`src/rtl/pong_sfx_arbiter.sv`:
```
// pong_sfx_arbiter
// Shares one square-wave speaker between four game sound effects. Requests
// are latched as pending flags and served one at a time in fixed priority
// order (over > score > paddle > wall), with a silent gap between tones. A
// strictly higher-priority request cuts the current tone short. Game-over
// plays as two back-to-back notes.
//
// Ports
//   clk_0     : system clock (25.175 MHz)
//   rst       : asynchronous active-low reset
//   ev_wall   : wall-bounce request pulse
//   ev_paddle : paddle-hit request pulse
//   ev_score  : point-scored request pulse
//   ev_over   : game-over request pulse
//   mute      : 1 silences the buzzer without affecting sequencing
//   buzzer    : square-wave speaker drive
//   busy      : 1 while a tone or the inter-tone gap is in progress
//   tone_id   : 0 none, 1 wall, 2 paddle, 3 score, 4 over1, 5 over2
module pong_sfx_arbiter #(
  parameter int HP_WALL   = 100_000,
  parameter int HP_PADDLE = 50_000,
  parameter int HP_SCORE  = 25_000,
  parameter int HP_OVER1  = 40_000,
  parameter int HP_OVER2  = 80_000,
  parameter int DUR_SHORT = 1_258_750,
  parameter int DUR_LONG  = 5_035_000,
  parameter int GAP       = 251_750
) (
  input  logic       clk_0,
  input  logic       rst,
  input  logic       ev_wall,
  input  logic       ev_paddle,
  input  logic       ev_score,
  input  logic       ev_over,
  input  logic       mute,
  output logic       buzzer,
  output logic       busy,
  output logic [2:0] tone_id
);

  function automatic int max2(input int a, input int b);
    return (a > b) ? a : b;
  endfunction

  localparam int HP_MAX  = max2(max2(max2(HP_WALL, HP_PADDLE), max2(HP_SCORE, HP_OVER1)), HP_OVER2);
  localparam int DUR_MAX = max2(DUR_SHORT, DUR_LONG);
  localparam int HP_W    = $clog2(HP_MAX + 1);
  localparam int DUR_W   = $clog2(DUR_MAX + 1);
  localparam int GAP_W   = $clog2(GAP + 1);

  localparam logic [HP_W-1:0]  HPL_WALL   = HP_W'(HP_WALL - 1);
  localparam logic [HP_W-1:0]  HPL_PADDLE = HP_W'(HP_PADDLE - 1);
  localparam logic [HP_W-1:0]  HPL_SCORE  = HP_W'(HP_SCORE - 1);
  localparam logic [HP_W-1:0]  HPL_OVER1  = HP_W'(HP_OVER1 - 1);
  localparam logic [HP_W-1:0]  HPL_OVER2  = HP_W'(HP_OVER2 - 1);
  localparam logic [DUR_W-1:0] DURL_SHORT = DUR_W'(DUR_SHORT - 1);
  localparam logic [DUR_W-1:0] DURL_LONG  = DUR_W'(DUR_LONG - 1);
  localparam logic [GAP_W-1:0] GAPL       = GAP_W'(GAP - 1);

  localparam logic [2:0] T_NONE   = 3'd0;
  localparam logic [2:0] T_WALL   = 3'd1;
  localparam logic [2:0] T_PADDLE = 3'd2;
  localparam logic [2:0] T_SCORE  = 3'd3;
  localparam logic [2:0] T_OVER1  = 3'd4;
  localparam logic [2:0] T_OVER2  = 3'd5;

  typedef enum logic [1:0] {ST_IDLE, ST_PLAY, ST_GAP} state_t;

  state_t            state, state_n;
  logic [3:0]        pend, pend_n, pend_clr;
  logic [2:0]        tone_q, tone_n;
  logic [DUR_W-1:0]  dur_cnt, dur_n;
  logic [HP_W-1:0]   hp_cnt, hp_n;
  logic [GAP_W-1:0]  gap_cnt, gap_n;
  logic              buzz_q, buzz_n;
  logic              launch;
  logic [2:0]        win;
  logic [HP_W-1:0]   hp_lim;
  logic [DUR_W-1:0]  dur_lim;

  // Highest-priority pending request, expressed as the tone it would start.
  // The returned code doubles as its priority rank (1 lowest .. 4 highest).
  function automatic logic [2:0] top_req(input logic [3:0] p);
    if (p[3])      return T_OVER1;
    else if (p[2]) return T_SCORE;
    else if (p[1]) return T_PADDLE;
    else if (p[0]) return T_WALL;
    else           return T_NONE;
  endfunction

  // Both game-over notes rank as "over" so nothing re-triggers over1 mid-tune.
  function automatic logic [2:0] tone_prio(input logic [2:0] t);
    return (t == T_OVER2) ? T_OVER1 : t;
  endfunction

  function automatic logic [3:0] req_bit(input logic [2:0] t);
    case (t)
      T_WALL:   return 4'b0001;
      T_PADDLE: return 4'b0010;
      T_SCORE:  return 4'b0100;
      T_OVER1:  return 4'b1000;
      default:  return 4'b0000;
    endcase
  endfunction

  always_comb begin
    case (tone_q)
      T_WALL:   hp_lim = HPL_WALL;
      T_PADDLE: hp_lim = HPL_PADDLE;
      T_SCORE:  hp_lim = HPL_SCORE;
      T_OVER1:  hp_lim = HPL_OVER1;
      default:  hp_lim = HPL_OVER2;
    endcase
    dur_lim = (tone_q == T_WALL || tone_q == T_PADDLE) ? DURL_SHORT : DURL_LONG;
  end

  always_comb begin
    state_n  = state;
    tone_n   = tone_q;
    dur_n    = dur_cnt;
    hp_n     = hp_cnt;
    gap_n    = gap_cnt;
    buzz_n   = buzz_q;
    pend_clr = 4'b0000;
    launch   = 1'b0;
    win      = top_req(pend);

    case (state)
      ST_IDLE: begin
        if (win != T_NONE) launch = 1'b1;
      end
      ST_PLAY: begin
        if (win > tone_prio(tone_q)) begin
          launch = 1'b1;
        end else if (dur_cnt == dur_lim) begin
          dur_n  = '0;
          hp_n   = '0;
          buzz_n = 1'b0;
          if (tone_q == T_OVER1) begin
            tone_n = T_OVER2;
          end else begin
            state_n = ST_GAP;
            gap_n   = '0;
          end
        end else begin
          dur_n = dur_cnt + 1'b1;
          if (hp_cnt == hp_lim) begin
            hp_n   = '0;
            buzz_n = ~buzz_q;
          end else begin
            hp_n = hp_cnt + 1'b1;
          end
        end
      end
      ST_GAP: begin
        // The gap always runs to completion; pending requests only
        // decide what follows it.
        if (gap_cnt == GAPL) begin
          if (win != T_NONE) begin
            launch = 1'b1;
          end else begin
            state_n = ST_IDLE;
            tone_n  = T_NONE;
          end
        end else begin
          gap_n = gap_cnt + 1'b1;
        end
      end
      default: begin
        state_n = ST_IDLE;
        tone_n  = T_NONE;
      end
    endcase

    if (launch) begin
      state_n  = ST_PLAY;
      tone_n   = win;
      pend_clr = req_bit(win);
      dur_n    = '0;
      hp_n     = '0;
      buzz_n   = 1'b0;
    end

    // A new pulse on the edge its flag is consumed still counts as a request.
    pend_n = (pend & ~pend_clr) | {ev_over, ev_score, ev_paddle, ev_wall};
  end

  always_ff @(posedge clk_0 or negedge rst) begin
    if (!rst) begin
      state   <= ST_IDLE;
      pend    <= '0;
      tone_q  <= T_NONE;
      dur_cnt <= '0;
      hp_cnt  <= '0;
      gap_cnt <= '0;
      buzz_q  <= 1'b0;
    end else begin
      state   <= state_n;
      pend    <= pend_n;
      tone_q  <= tone_n;
      dur_cnt <= dur_n;
      hp_cnt  <= hp_n;
      gap_cnt <= gap_n;
      buzz_q  <= buzz_n;
    end
  end

  assign buzzer  = buzz_q & ~mute;
  assign busy    = (state != ST_IDLE);
  assign tone_id = tone_q;

endmodule

```
`config.mk`:
```
export PLATFORM = ihp-sg13g2
export DESIGN_NAME = pong_sfx_arbiter
export DESIGN_NICKNAME = d
export VERILOG_FILES = /design/src/rtl/pong_sfx_arbiter.sv
export SDC_FILE = /design/constraint.sdc
export NUM_CORES = 1
export LEC_CHECK = 0
export ABC_AREA = 1
export BUFFER_PORTS_ARGS = -buffer_cell sg13g2_buf_2
export CORE_UTILIZATION = 50
export DETAILED_ROUTE_END_ITERATION = 16
export PLACE_DENSITY = 0.77
export SYNTH_ARGS = -nofsm -noshare
export SYNTH_HDL_FRONTEND = slang
export SYNTH_SLANG_ARGS = --single-unit
```
`constraint.sdc`:
```
create_clock -name clk_0 -period 2.55 [get_ports clk_0]
set_clock_uncertainty 0.1 [all_clocks]
set_input_delay 0.1275 -clock clk_0 [delete_from_list [all_inputs] [get_ports clk_0]]
set_output_delay 0.1275 -clock clk_0 [all_outputs]
set_load 0.01 [all_outputs]
```
---- Word-level counts from Yosys, hierarchy flattened ----
Index checks and enable logic that the tools add are counted.
storage, ports and cells
  bits in registers ....................... 68
  bits in latches ......................... 0
  RAM bits ................................ 0
  bits in read-only memories .............. 0
  input bits .............................. 7
  output and inout port bits .............. 5
  logic and storage cells ................. 101
  memories kept ........................... 0
cells by class
  $add $sub $neg .......................... 3
  $mul .................................... 0
  div/mod/pow operators ................... 0
  order comparisons ....................... 1
  equality and inequality tests ........... 26
  shift-type cells ........................ 0
  muxes and demuxes ....................... 46
  bitwise operators ....................... 6
  reductions and logical operators ........ 12
operators with widths
  operator               count
  $mux 23                5
  $mux 17                5
  $mux 18                4
  $pmux 17 s4            1
  $pmux 18 s2            1
  $mux 3                 8
  $add 23x1->23 const B  1
  $eq 23x23->1           1
  $add 18x1->18 const B  1
  $eq 18x18->1 const B   1
  $ne 3x3->1 const B     6
  $add 17x1->17 const B  1
  $eq 17x17->1           1
  $mux 2                 8
  $pmux 4 s4             1
  $eq 3x2->1 const B     4
  $ne 2x2->1 const B     6
  $reduce_and 6->1       2
  $eq 3x3->1 const B     3
  $mux 1                 9
  $pmux 3 s3             1
  $eq 3x1->1 const B     2
  $pmux 2 s3             1
  $reduce_bool 2->1      3
  16 further kinds       18

---- Depth between registers and ports, before layout ----
Gate-level depths: netlist (run 1).
  word-level depth ........................ 12
  gate-level depth with buffers ........... 16
  depth with buffers taken out ............ 15

---- Least setup slack after synthesis (run 1) ----
OpenSTA, ideal clock, no wires.
  path type ............................... reg2reg
  start ................................... register tone_q[1], in the netlist tone_id[1]
  end ..................................... register gap_cnt[16]
  library setup time ...................... 0.126 ns
  arrival time ............................ 1.255 ns
  required time ........................... 2.324 ns
  slack ................................... 1.069 ns
  cell stages (with the launch flop) ...... 14
  buffers on the path ..................... 1
  clock period less this slack ............ 1.481 ns
  path through ............................ dfrbpq_1 -> inv_4 -> nor2_2 -> inv_4 -> o21ai_1 -> nand4_1 -> nand2_1 -> nand2_2 -> nand2_2 -> nand2_2 -> inv_1 -> buf_8 -> nand3b_1 -> o21ai_1
between the ends
  word-level cells in the longest chain between the ends .. 6
  elaborated cells on any way between the ends .. 13
  those cells by class .................... order compare (1); eq/ne (8); mux (2); reduce/logical (2)
RTL lines
  item                                      RTL line  RTL
  start: declaration                        71        logic [2:0] tone_q, tone_n;
  start signal: assignment                  200       tone_q <= tone_n;
  $eq 3x1->1 or $eq 3x2->1 (tied branches)  114       dur_lim = (tone_q == T_WALL || tone_q == T_PADDLE) ? DURL_SHORT : DURL_LONG;
  $logic_or 1x1->1                          114
  $mux 23                                   114
  $eq 23x23->1                              135       end else if (dur_cnt == dur_lim) begin
  $ne 2x2->1 (no line)                      -
  $reduce_and 5->1 (no line) (*)            -
  end signal: assignment                    203       gap_cnt <= gap_n;
  end: declaration                          74        logic [GAP_W-1:0] gap_cnt, gap_n;
Mark *: on every way between the ends. The rest lies on a longest branch, timed or not.
A chain may end at the register's enable or synchronous reset.

---- Worst setup path in the final report (run 1) ----
  start ................................... register tone_q[2], in the netlist tone_id[2]
  end ..................................... register hp_cnt[11]
between the ends
  word-level cells in the longest chain between the ends .. 8
  elaborated cells on any way between the ends .. 22
  those cells by class .................... order compare (1); eq/ne (8); mux (10); reduce/logical (3)
RTL lines
  item                                             RTL line  RTL
  $eq 3x3->1 (tied with other cells)               107       case (tone_q)
  $pmux 17 s4 or $logic_or 1x1->1 (tied branches)  107, 114
  $eq 17x17->1 or $mux 23 (tied branches)          147, 114
  $mux 17 or $eq 23x23->1 (tied branches)          147, 135
  $mux 17                                          135
  $mux 17                                          133       if (win > tone_prio(tone_q)) begin
  $mux 17                                          128       case (state)
  $mux 17                                          175       if (launch) begin
  end signal: assignment                           202       hp_cnt <= hp_n;
  end: declaration                                 73        logic [HP_W-1:0] hp_cnt, hp_n;
Several ways; a longest one is shown, not always the timed one. The select of a mux whose other input is x is not followed.

==> metrics.md, run 1 <==
| Metric | Value |
|---|---|
| Most frequent cell after synthesis | nand2_1 |
| Chip height | approximately 150 um |
| Cells along the critical path | nor2_2, inv_4, o21ai_1, nand4_1, nand2_1, nand2_2, nand2_1, inv_2, nand2_1, nand2_2, inv_1, buf_1, nor3_1 |
| Tightest Pin Transition | about 0.32 ns |
| Row count | 30 |
| Final Max Tran Viols | 0 |
| FF-to-FF Start | tone_id[2] |
| Failing checks | max-fanout violations |
| Hold_sp | dur_cnt[11] |
| Maxcap violations | 0 |
| Critical path peak fanout | 8 |
| Full die area | approximately 23000 um2 |
| CP required | approximately 2.7 ns |
| Placed Cells | 520 |
| Final instance area | roughly 7600 um2 |
| Tap cells | 0 |
| CP top delay family | simple AND/OR/NAND/NOR gates |
| Synthesis-to-finish area growth | 9.668% |
| ANT nets after route | 0 |
| Initial antenna violation count | 0 |
| CP dominant cell by count | nand2_1 |
| Root Buffer | buf_4 |
| CORE AREA | ~13000 um2 |
| IO Port Bufs | 11 |
| Final WL | about 11000 um |
| CTS max path bufs | 2 |
| Buf+Inv Stages, Crit Path | 4 |
| Hold Path Stages | 2 |
| Compound-Gate Fraction of Synth Area | 7.376% |
| Critical Path Source | tone_id[2] |
| Clock Sinks | 68 |
| Worst R2R End | hp_cnt[11] |
| Gate Count Post-Synth | between 400 and 500 |
| Reg2Reg Depth | 13 |
| Gp weighted congestion | between 0.4 and 0.5 |
| IO Pins | 12 |
| Top cells by count, synth | nand2_1, nor2_1, inv_1 |
| Pins over their fanout limit | 1 |
| Fmax | between 0.5 and 0.6 GHz |
| Detail Placement HPWL | just under 9000 um |
| Metal3 Usage GRT | roughly a tenth |
| Netlist Area Pre-Place | just under 7000 um2 |
| Endpoint, Worst Hold | dur_cnt[11] |
| Crit path launch type | register |
| Simple-gate share of the synthesized area | 34.64% |
| Largest net degree at the start of global routing | 17 |
| Vias in the first global route | between 3000 and 4000 |
| Top cells by area, synth | dfrbpq_1, nand2_1, nor2_1, nor3_1, inv_1 |
| Yosys warns | 1 |
| N_diodes | 0 |
| Post-CTS setup buffers | 0 |
| Die Wd | ~150 um |
| Mux contribution to synthesized area | 0% |
| Syn Nets | slightly above 500 |
| Iteration-0 DRC Markers | approximately 230 |
| Crit share post-route | 77.03% |
| 1st-pass router iterations | 4 |
| RSZ-0062 raised after global routing | false |
| Clk pin slew, worst setup/hold paths | 0.03 ns |
| Crit path kind | reg -> reg |
| Minimum clock period | 1.964 ns |
| Gr usage total | under 10% |
| Post-Place Cell Area | between 7000 and 8000 um2 |
| DRC | 0 |
| Share of the synthesized area in the top cell type | approximately half |
| Share of cells above drive strength 1 | 8.845% |
| Max stage delay on crit path | around 0.27 ns |
| Main synth FF type | dfrbpq_1 |
| Flops & latches, synth | slightly below 70 |
| Nets@finish | ~550 |
| Main combinational cell family by area after synthesis | simple AND/OR/NAND/NOR gates |
| PD cells | 382.4 nW/um2 |
| Setup TNS | 0 ns |
| Worst skew pair latency | between 0.3 and 0.4 ns |
| XOR/XNOR Fraction of Synth Area | around 1.9% |
| Most Used Layer, Global Route | Metal2 |
| First-pass GRT wire length | ~19000 um |
| Setup violations, final | 0 |
| H-tree levels | 4 |
| Post-Layout Cell Count | roughly 550 |
| Worst EP arrival | between 2 and 2.5 ns |
| Grt ovf | 0 |
| WL per Instance | 20.71 um |
| Routing usage on Metal2 | a little under a fifth |
| CTS tree | done |
| Headroom to the max-slew limit | 87.20% |
| Worst path slowest cell | o21ai_1 |
| Cts bufs inserted | 17 |
| Final hold viol count | 0 |
| Mapped Avg Cell Area | 13.86 um2 |
| Worst setup EP type | register |
| Run status | complete, but fails checks |
| Leakage | 0.3916 uW |
| Peak supply drop | about 5.8 mV |
| Min-delay worst type | reg -> reg |
| Initial Util | about 52% |
| Sequential fraction of the synthesis area | roughly half |
| Area leader, netlist | dfrbpq_1 |
| Vias | ~3300 |
| R2R Setup Slk | 0.59 ns |
| Drt via density | a little under 6 |
| Netlist cell types | 29 |
| Metal4 Usage GRT | less than 1% |
[how the worst max path moves through the flow]
stage	cells past startpoint	end	slack, ns
3_5_place_dp	13	hp_cnt[11]	0.58
2_1_floorplan	13	gap_cnt[16]	1.07
4_1_cts	13	hp_cnt[11]	0.58
5_1_grt	13	hp_cnt[11]	0.40
3_3_place_gp	13	hp_cnt[11]	0.63
6_report	13	hp_cnt[11]	0.59
[cells in the final DEF (no fill, tap or decap), drive strengths merged]
cell type / Yosys / layout
a21o: 2 / 2
a21oi: 24 / 24
a22oi: 1 / 1
and2: 3 / 3
and3: 1 / 1
buf: 7 / 47
dfrbpq: 68 / 68
dlygate4sd3: 0 / 5
inv: 75 / 87
nand2: 87 / 87
nand2b: 11 / 11
nand3: 22 / 22
nand3b: 4 / 4
nand4: 10 / 10
nor2: 84 / 84
nor2b: 6 / 6
nor3: 51 / 51
nor4: 4 / 4
o21ai: 28 / 28
xnor2: 8 / 8
xor2: 1 / 1
[where the power goes]
group | switching, uW | internal [uW]
Clock | 314 | 487
Combinational | 311 | 164
Sequential | 52.3 | 1560
[worst min-delay path: cells and delay by family (launching register included)]
family,cells,cell delay (ns)
flip-flops,1,0.17
AND/OR/NAND/NOR,1,0.03
AO/OA/AOI/OAI,1,0.04
[state kept, by name (all words and copies together), names as in the netlist]
| register | flops |
|---|---|
| gap_cnt | 18 |
| pend | 4 |
| hp_cnt | 17 |
| dur_cnt | 23 |
| state | 2 |
| tone_id | 3 |
| buzz_q | 1 |
[cell families (layout without fill, tap and decap cells)]
kind of cell | count (synthesis) | in the layout
AO/OA/AOI/OAI | 55 | 55
XOR/XNOR | 9 | 9
buffers and inverters | 82 | 139
flip-flops | 68 | 68
AND/OR/NAND/NOR | 283 | 283
[repair_timing]
action,4_1_cts,5_1_grt
gates resized for setup,0,0
hold buffers,5,0
setup endpoints to repair,0,0
hold endpoints to repair,8,0
[per-layer routing]
layer | routed length [um] | vias up | part of all wire [%]
Metal1 | - | 1764 | -
Metal4 | 481 | 0 | 4.2
Metal2 | 6237 | 1441 | 54
Metal5 | 0 | - | 0
Metal3 | 4755 | 96 | 41
[per-stage QoR]
step	hold slack [ns]	worst slack (ns)	utilization, %	total power (uW)
after floorplan	0.1243	1.069	-	1962
after global placement	0.1784	0.6266	53.03	2077
after detailed placement	0.1776	0.5846	53.03	2089
after CTS	0.1868	0.5796	57.11	2902
after global routing	0.1950	0.3994	57.11	3022
final	0.1850	0.5856	57.11	2889
[layout make-up]
type                    instances  area [um2]
fillers                       710        5674
flip-flops and latches         68        3331
multi-input cells             347        3025
inverters                      75       420.9
clock buffers                  17       391.9
repair buffers                 35       319.3
clock inverters                12       65.32
(Power assumes the default switching activity.)
==> run 2: changes to the inputs <==
PLACE_DENSITY = 0.8   (was 0.77)
clock period = 1.8 ns   (was 2.55 ns; I/O delays follow)
==> run 2 against run 1 <==
- the flow still finishes with violations (max-fanout violations)
- routed wire length increased by 4.1%
- power increased by 44%
- register-to-register slack got worse by 0.46 ns
- critical path depth stayed put
- die area stayed put
==> metrics.md, run 2 (same netlist as run 1, synthesis figures left out) <==
| Metric | Value |
|---|---|
| Tap cells | 0 |
| PnR Total Power | between 4000 and 5000 uW |
| Commonest non-fill, non-tap cell in the layout | inv_1 |
| Hold Path Stages | 3 |
| Tightest Pin Transition | around 0.25 ns |
| Chip height | between 150 and 200 um |
| Run status | complete, but fails checks |
| Switching share of power | a little under a quarter |
| Maxcap violations | 0 |
| ANT nets after route | 0 |
| Post-Layout Cell Count | just under 600 |
| Clock Sinks | approximately 70 |
| Root Buffer | buf_4 |
| DRC | 0 |
| Peak supply drop | between 8 and 9 mV |
| Initial antenna violation count | 0 |
| Largest net degree at the start of global routing | 17 |
| PD cells | roughly 530 nW/um2 |
| Crit path kind | reg -> reg |
| Sw power | slightly below 1000 uW |
| 1st-pass router iterations | 4 |
| CTS max path bufs | 2 |
| Die Wd | 152.4 um |
| Final WL | between 10000 and 15000 um |
| Most frequent cells in the layout | inv_1, nand2_1, nor2_1, dfrbpq_1, nor3_1 |
| Cells along the critical path | inv_4, nor2_2, inv_4, o21ai_1, nand4_1, nand2_1, nand2_2, nand2_2, nand2_2, buf_2, nor2b_1, nor2_1, nor3_1 |
| Largest registers | dur_cnt (23), gap_cnt (18), hp_cnt (17) |
| N_diodes | 0 |
| Vias | between 3000 and 4000 |
| Pins over their fanout limit | 1 |
| Worst path depth | 13 |
| Min-delay worst type | in -> reg |
| Share of cells above drive strength 1 | 9.879% |
| Hold Worst Slack | 0.1825 ns |
| H-tree levels | 4 |
| Crit path launch type | register |
| Placed Cells | 530 |
| Top reg by flops | dur_cnt |
| Worst path slowest cell | dfrbpq_1 |
| Final hold viol count | 0 |
| Nets@finish | approximately 570 |
| Synthesis-to-finish area growth | 12.72% |
| Vias in the first global route | approximately 3400 |
| Setup violations, final | 0 |
| Filler Cells Inserted | slightly above 700 |
| Row count | 30 |
| Worst skew pair latency | 0.34 ns |
| Final instance area | roughly 7800 um2 |
| Crit share post-route | 92.84% |
| CP required | 1.91 ns |
| Post-Place Cell Area | a little over 7000 um2 |
| Gp weighted congestion | 0.4676 |
| CP top delay family | simple AND/OR/NAND/NOR gates |
| RSZ-0062 raised after global routing | true |
| Failing checks | max-fanout violations |
| Detail Placement HPWL | approximately 9000 um |
| CTS tree | done |
| Drt via density | approximately 6 |
| Initial Util | between 50 and 60% |
| Comb pwr share | between 10% and 20% |
| Gr usage total | between 7 and 8% |
| FF-to-FF Start | tone_id[1] |
| IO Pins | 12 |
| Leakage | ~0.38 uW |
| Cts bufs inserted | 17 |
| Worst setup EP type | register |
| Iteration-0 DRC Markers | around 300 |
| Worst EP arrival | around 1.8 ns |
| Critical Path Source | tone_id[1] |
| IO Port Bufs | 11 |
| Clock share of power | around 27% |
| Hold_sp | ev_score |
| Final Max Tran Viols | 0 |
| Minimum clock period | around 1.7 ns |
| Reg power frac | 54.8% |
| CP dominant cell by count | nand2_2 |
| Reg2Reg Depth | 13 |
| Post-layout util | between 50 and 60% |
| Fmax | 0.5984 GHz |
| First-pass GRT wire length | a little under 20000 um |
| WL per Instance | between 20 and 25 um |
| Max stage delay on crit path | 0.20 ns |
| Critical path peak fanout | 7 |
| Grt ovf | 0 |
| Internal Power | ~3200 uW |
| CORE AREA | between 10000 and 15000 um2 |
| Clk pin slew, worst setup/hold paths | about 0.030 ns |
| Buf+Inv Stages, Crit Path | 3 |
| Full die area | approximately 23000 um2 |
| Headroom to the max-slew limit | roughly nine tenths |
| Max reg flops | 23 |
## run 2: area by class of cell
type                       count  area (um2)  share of cell area [%]
clock inverter                12       65.32                  0.8413
clock buffer                  17       391.9                   5.048
timing repair buffer          58       513.5                   6.614
sequential                    68        3331                   42.91
inverter                      75       422.8                   5.445
multi-input combinational    347        3039                   39.14
## run 2: per-stage QoR
stage | setup TNS [ns] | setup WS [ns]
after floorplan | 0 | 0.3191
after global placement | 0 | 0.1258
after detailed placement | 0 | 0.0002878
after CTS | 0 | 0.05563
after global routing | -0.04351 | -0.02897
final | 0 | 0.1288
## run 2: worst reg2reg max path, stage by stage, from the launching register on
cell and delay [ns]:
dfrbpq_1 0.20, inv_4 0.05, nor2_2 0.11, inv_4 0.05, o21ai_1 0.17, nand4_1 0.16, nand2_1 0.08, nand2_2 0.08
nand2_2 0.05, nand2_2 0.10, buf_2 0.14, nor2b_1 0.11, nor2_1 0.05, nor3_1 0.08
## run 2: power groups by stage
stage	Sequential [uW]	Combinational [uW]	Clock, uW
floorplan	2290	484	0
global placement	2290	676	0
detailed placement	2300	706	0
CTS	2280	726	1150
global route	2290	844	1220
finish	2280	748	1130
## run 2: path summary, 6_finish.rpt
| check | endpoint | slack [ns] |
|---|---|---|
| max reg2reg | gap_cnt[9] | 0.13 |
| min in group asynchronous | gap_cnt[9] | 0.22 |
| min reg2reg | dur_cnt[11] | 0.19 |
| max in group asynchronous | hp_cnt[7] | 0.82 |
| min | pend[2] | 0.18 |
| max | gap_cnt[9] | 0.13 |
## run 2: what timing repair did
item                                    CTS  global route
setup buffers                             2            11
hold buffers                              5             0
pin swaps                                 1             6
hold endpoints to repair                  6             0
endpoints found under the setup margin    2            32
resized for setup                         0             7
## run 2: layer usage
| metal | wire, um | up-vias | share of wire [%] | GRT usage (%) |
|---|---|---|---|---|
| Metal1 | - | 1811 | - | - |
| Metal2 | 6331 | 1535 | 53 | 19.74 |
| Metal3 | 4966 | 115 | 42 | 10.78 |
| Metal4 | 648 | 0 | 5.4 | 0.2152 |
| Metal5 | 0 | - | 0 | 0 |
==> run 3: changes to the inputs <==
GPL_ROUTABILITY_DRIVEN = 0   (was unset)
PLACE_DENSITY = 0.71   (was 0.8)
==> run 3 against run 2 <==
- the flow still finishes with violations (max-fanout violations)
- via count down 1.5%
- first-iteration DRC count down 45%
- routed wire length grew 0.53%
- hold slack better by 0.0010 ns
- sequential power hardly changed
- die area stayed put
- cell count decreased by 1.4%
- cell area is 0.75% lower
- utilization decreased by 0.44 points
- setup slack worse by 0.073 ns
==> metrics.md, run 3 (same netlist as run 1, synthesis figures left out) <==
| Metric | Value |
|---|---|
| Run status | complete, but fails checks |
| Failing checks | max-fanout violations |
| Endpoint, Worst Hold | dur_cnt[11] |
| IO Port Bufs | 11 |
| Pins over their fanout limit | 1 |
| Final Max Tran Viols | 0 |
| Share of cells above drive strength 1 | approximately 10% |
| Root Buffer | buf_4 |
| Metal2 WL | around 6000 um |
| Maxcap violations | 0 |
| Nets@finish | ~570 |
| N_diodes | 0 |
| Hold Path Stages | 2 |
| Metal4 WL | around 430 um |
| Min-delay worst type | reg -> reg |
| FF-to-FF Start | tone_id[2] |
| ANT nets after route | 0 |
| CTS max path bufs | 2 |
| Full die area | ~23000 um2 |
| Reg2Reg Depth | 12 |
| PD cells | 541.5 nW/um2 |
| Final hold viol count | 0 |
| Die Wd | approximately 150 um |
| Placed Cells | about 530 |
| Final WL | approximately 12000 um |
| DRC | 0 |
| Drt via density | 5.993 |
| Crit path kind | reg -> reg |
| Detail Placement HPWL | ~9000 um |
| Vias in the first global route | 3372 |
| Peak supply drop | ~8.4 mV |
| Row count | 30 |
| Largest net degree at the start of global routing | 17 |
| Gr usage total | between 7 and 8% |
| Tap cells | 0 |
| Fmax | around 0.57 GHz |
| Worst setup margin | approximately 0.056 ns |
| Initial antenna violation count | 0 |
| Synthesis-to-finish area growth | 11.88% |
| Worst setup EP type | register |
| Most frequent cells in the layout | inv_1, nand2_1, nor2_1, dfrbpq_1, nor3_1 |
| Tightest Pin Transition | just under 0.3 ns |
| Metal3 wire len | roughly 5500 um |
| CORE AREA | ~13000 um2 |
| Iteration-0 DRC Markers | ~160 |
| WL per Instance | 21.11 um |
| Critical path peak fanout | 7 |
| Clock Sinks | 68 |
| Grt ovf | 0 |
| Leakage | between 0.3 and 0.4 uW |
| Crit share post-route | 96.91% |
| Initial Util | 52.07% |
| First-pass GRT wire length | between 15000 and 20000 um |
| CTS tree | done |
| Post-Layout Cell Count | 569 |
| Pre-CTS WS | between 0.04 and 0.05 ns |
| Setup TNS | 0 ns |
| RSZ-0062 raised after global routing | true |
| 1st-pass router iterations | 4 |
| Crit path launch type | register |
| Largest registers | dur_cnt (23), gap_cnt (18), hp_cnt (17) |
| H-tree levels | 4 |
| Final instance area | around 7700 um2 |
| Clk pin slew, worst setup/hold paths | ~0.03 ns |
| Setup violations, final | 0 |
| CP required | 1.91 ns |
| Top reg by flops | dur_cnt |
| Headroom to the max-slew limit | between 80% and 90% |
| IO Pins | 12 |
| Chip height | around 150 um |
| Post-layout util | a little under 60% |
| Cts bufs inserted | 17 |
| Minimum clock period | 1.744 ns |
| Vias | around 3400 |
| Post-Place Cell Area | a little over 7000 um2 |
| Hold_sp | dur_cnt[11] |
| Worst R2R End | gap_cnt[1] |
| Max reg flops | 23 |
| Worst skew pair latency | about 0.34 ns |
| Worst EP arrival | about 1.9 ns |
| R2R Setup Slk | approximately 0.056 ns |
run 3: worst max-delay path by stage:
| stage | startpoint | end | cells after the start | slack (ns) |
|---|---|---|---|---|
| floorplan | tone_id[1] | gap_cnt[16] | 13 | 0.32 |
| global placement | tone_id[1] | hp_cnt[6] | 15 | 0.16 |
| detailed placement | tone_id[2] | gap_cnt[9] | 12 | 0.05 |
| CTS | tone_id[2] | gap_cnt[7] | 12 | 0.02 |
| global route | tone_id[1] | gap_cnt[9] | 13 | -0.07 |
| finish | tone_id[2] | gap_cnt[1] | 12 | 0.06 |
run 3: per-stage QoR:
step	power, uW	hold slack [ns]
3_3_place_gp	2992	0.1525
3_5_place_dp	3011	0.1550
6_report	4173	0.1835
2_1_floorplan	2779	0.08675
5_1_grt	4345	0.1513
4_1_cts	4159	0.1657
run 3: layout make-up:
cell class | instances | area, um2
fillers | 749 | 5521
flip-flops and latches | 68 | 3331
multi-input cells | 347 | 3025
repair buffers | 50 | 464.5
inverters | 75 | 428.2
clock buffers | 17 | 391.9
clock inverters | 12 | 65.32
run 3: critical path: stages, from the launching register on:
cell and delay (ns):
dfrbpq_1 0.24, nor2_2 0.11, inv_4 0.04, o21ai_1 0.23, nand4_1 0.19, nand2_1 0.09
nand2_2 0.09, nand2_2 0.05, nand2_2 0.08, buf_1 0.15, nor2_1 0.13, nor2_1 0.06
nor2_1 0.06
run 3: repair_timing:
item / in CTS / in global routing
setup buffers: 0 / 4
gates resized for setup: 0 / 7
hold buffers: 5 / 0
endpoints found under the hold margin: 5 / 0
setup endpoints to repair: 0 / 44
run 3: layer usage:
metal | global-route usage, % | share of wire, %
Metal5 | 0 | 0
Metal2 | 17.59 | 51
Metal3 | 12.15 | 46
Metal4 | 0 | 3.5
run 3: report_power, final:
part,internal (uW),switching (uW)
clock network,689,454
registers,2210,70.1
logic,281,467
total,3180,991
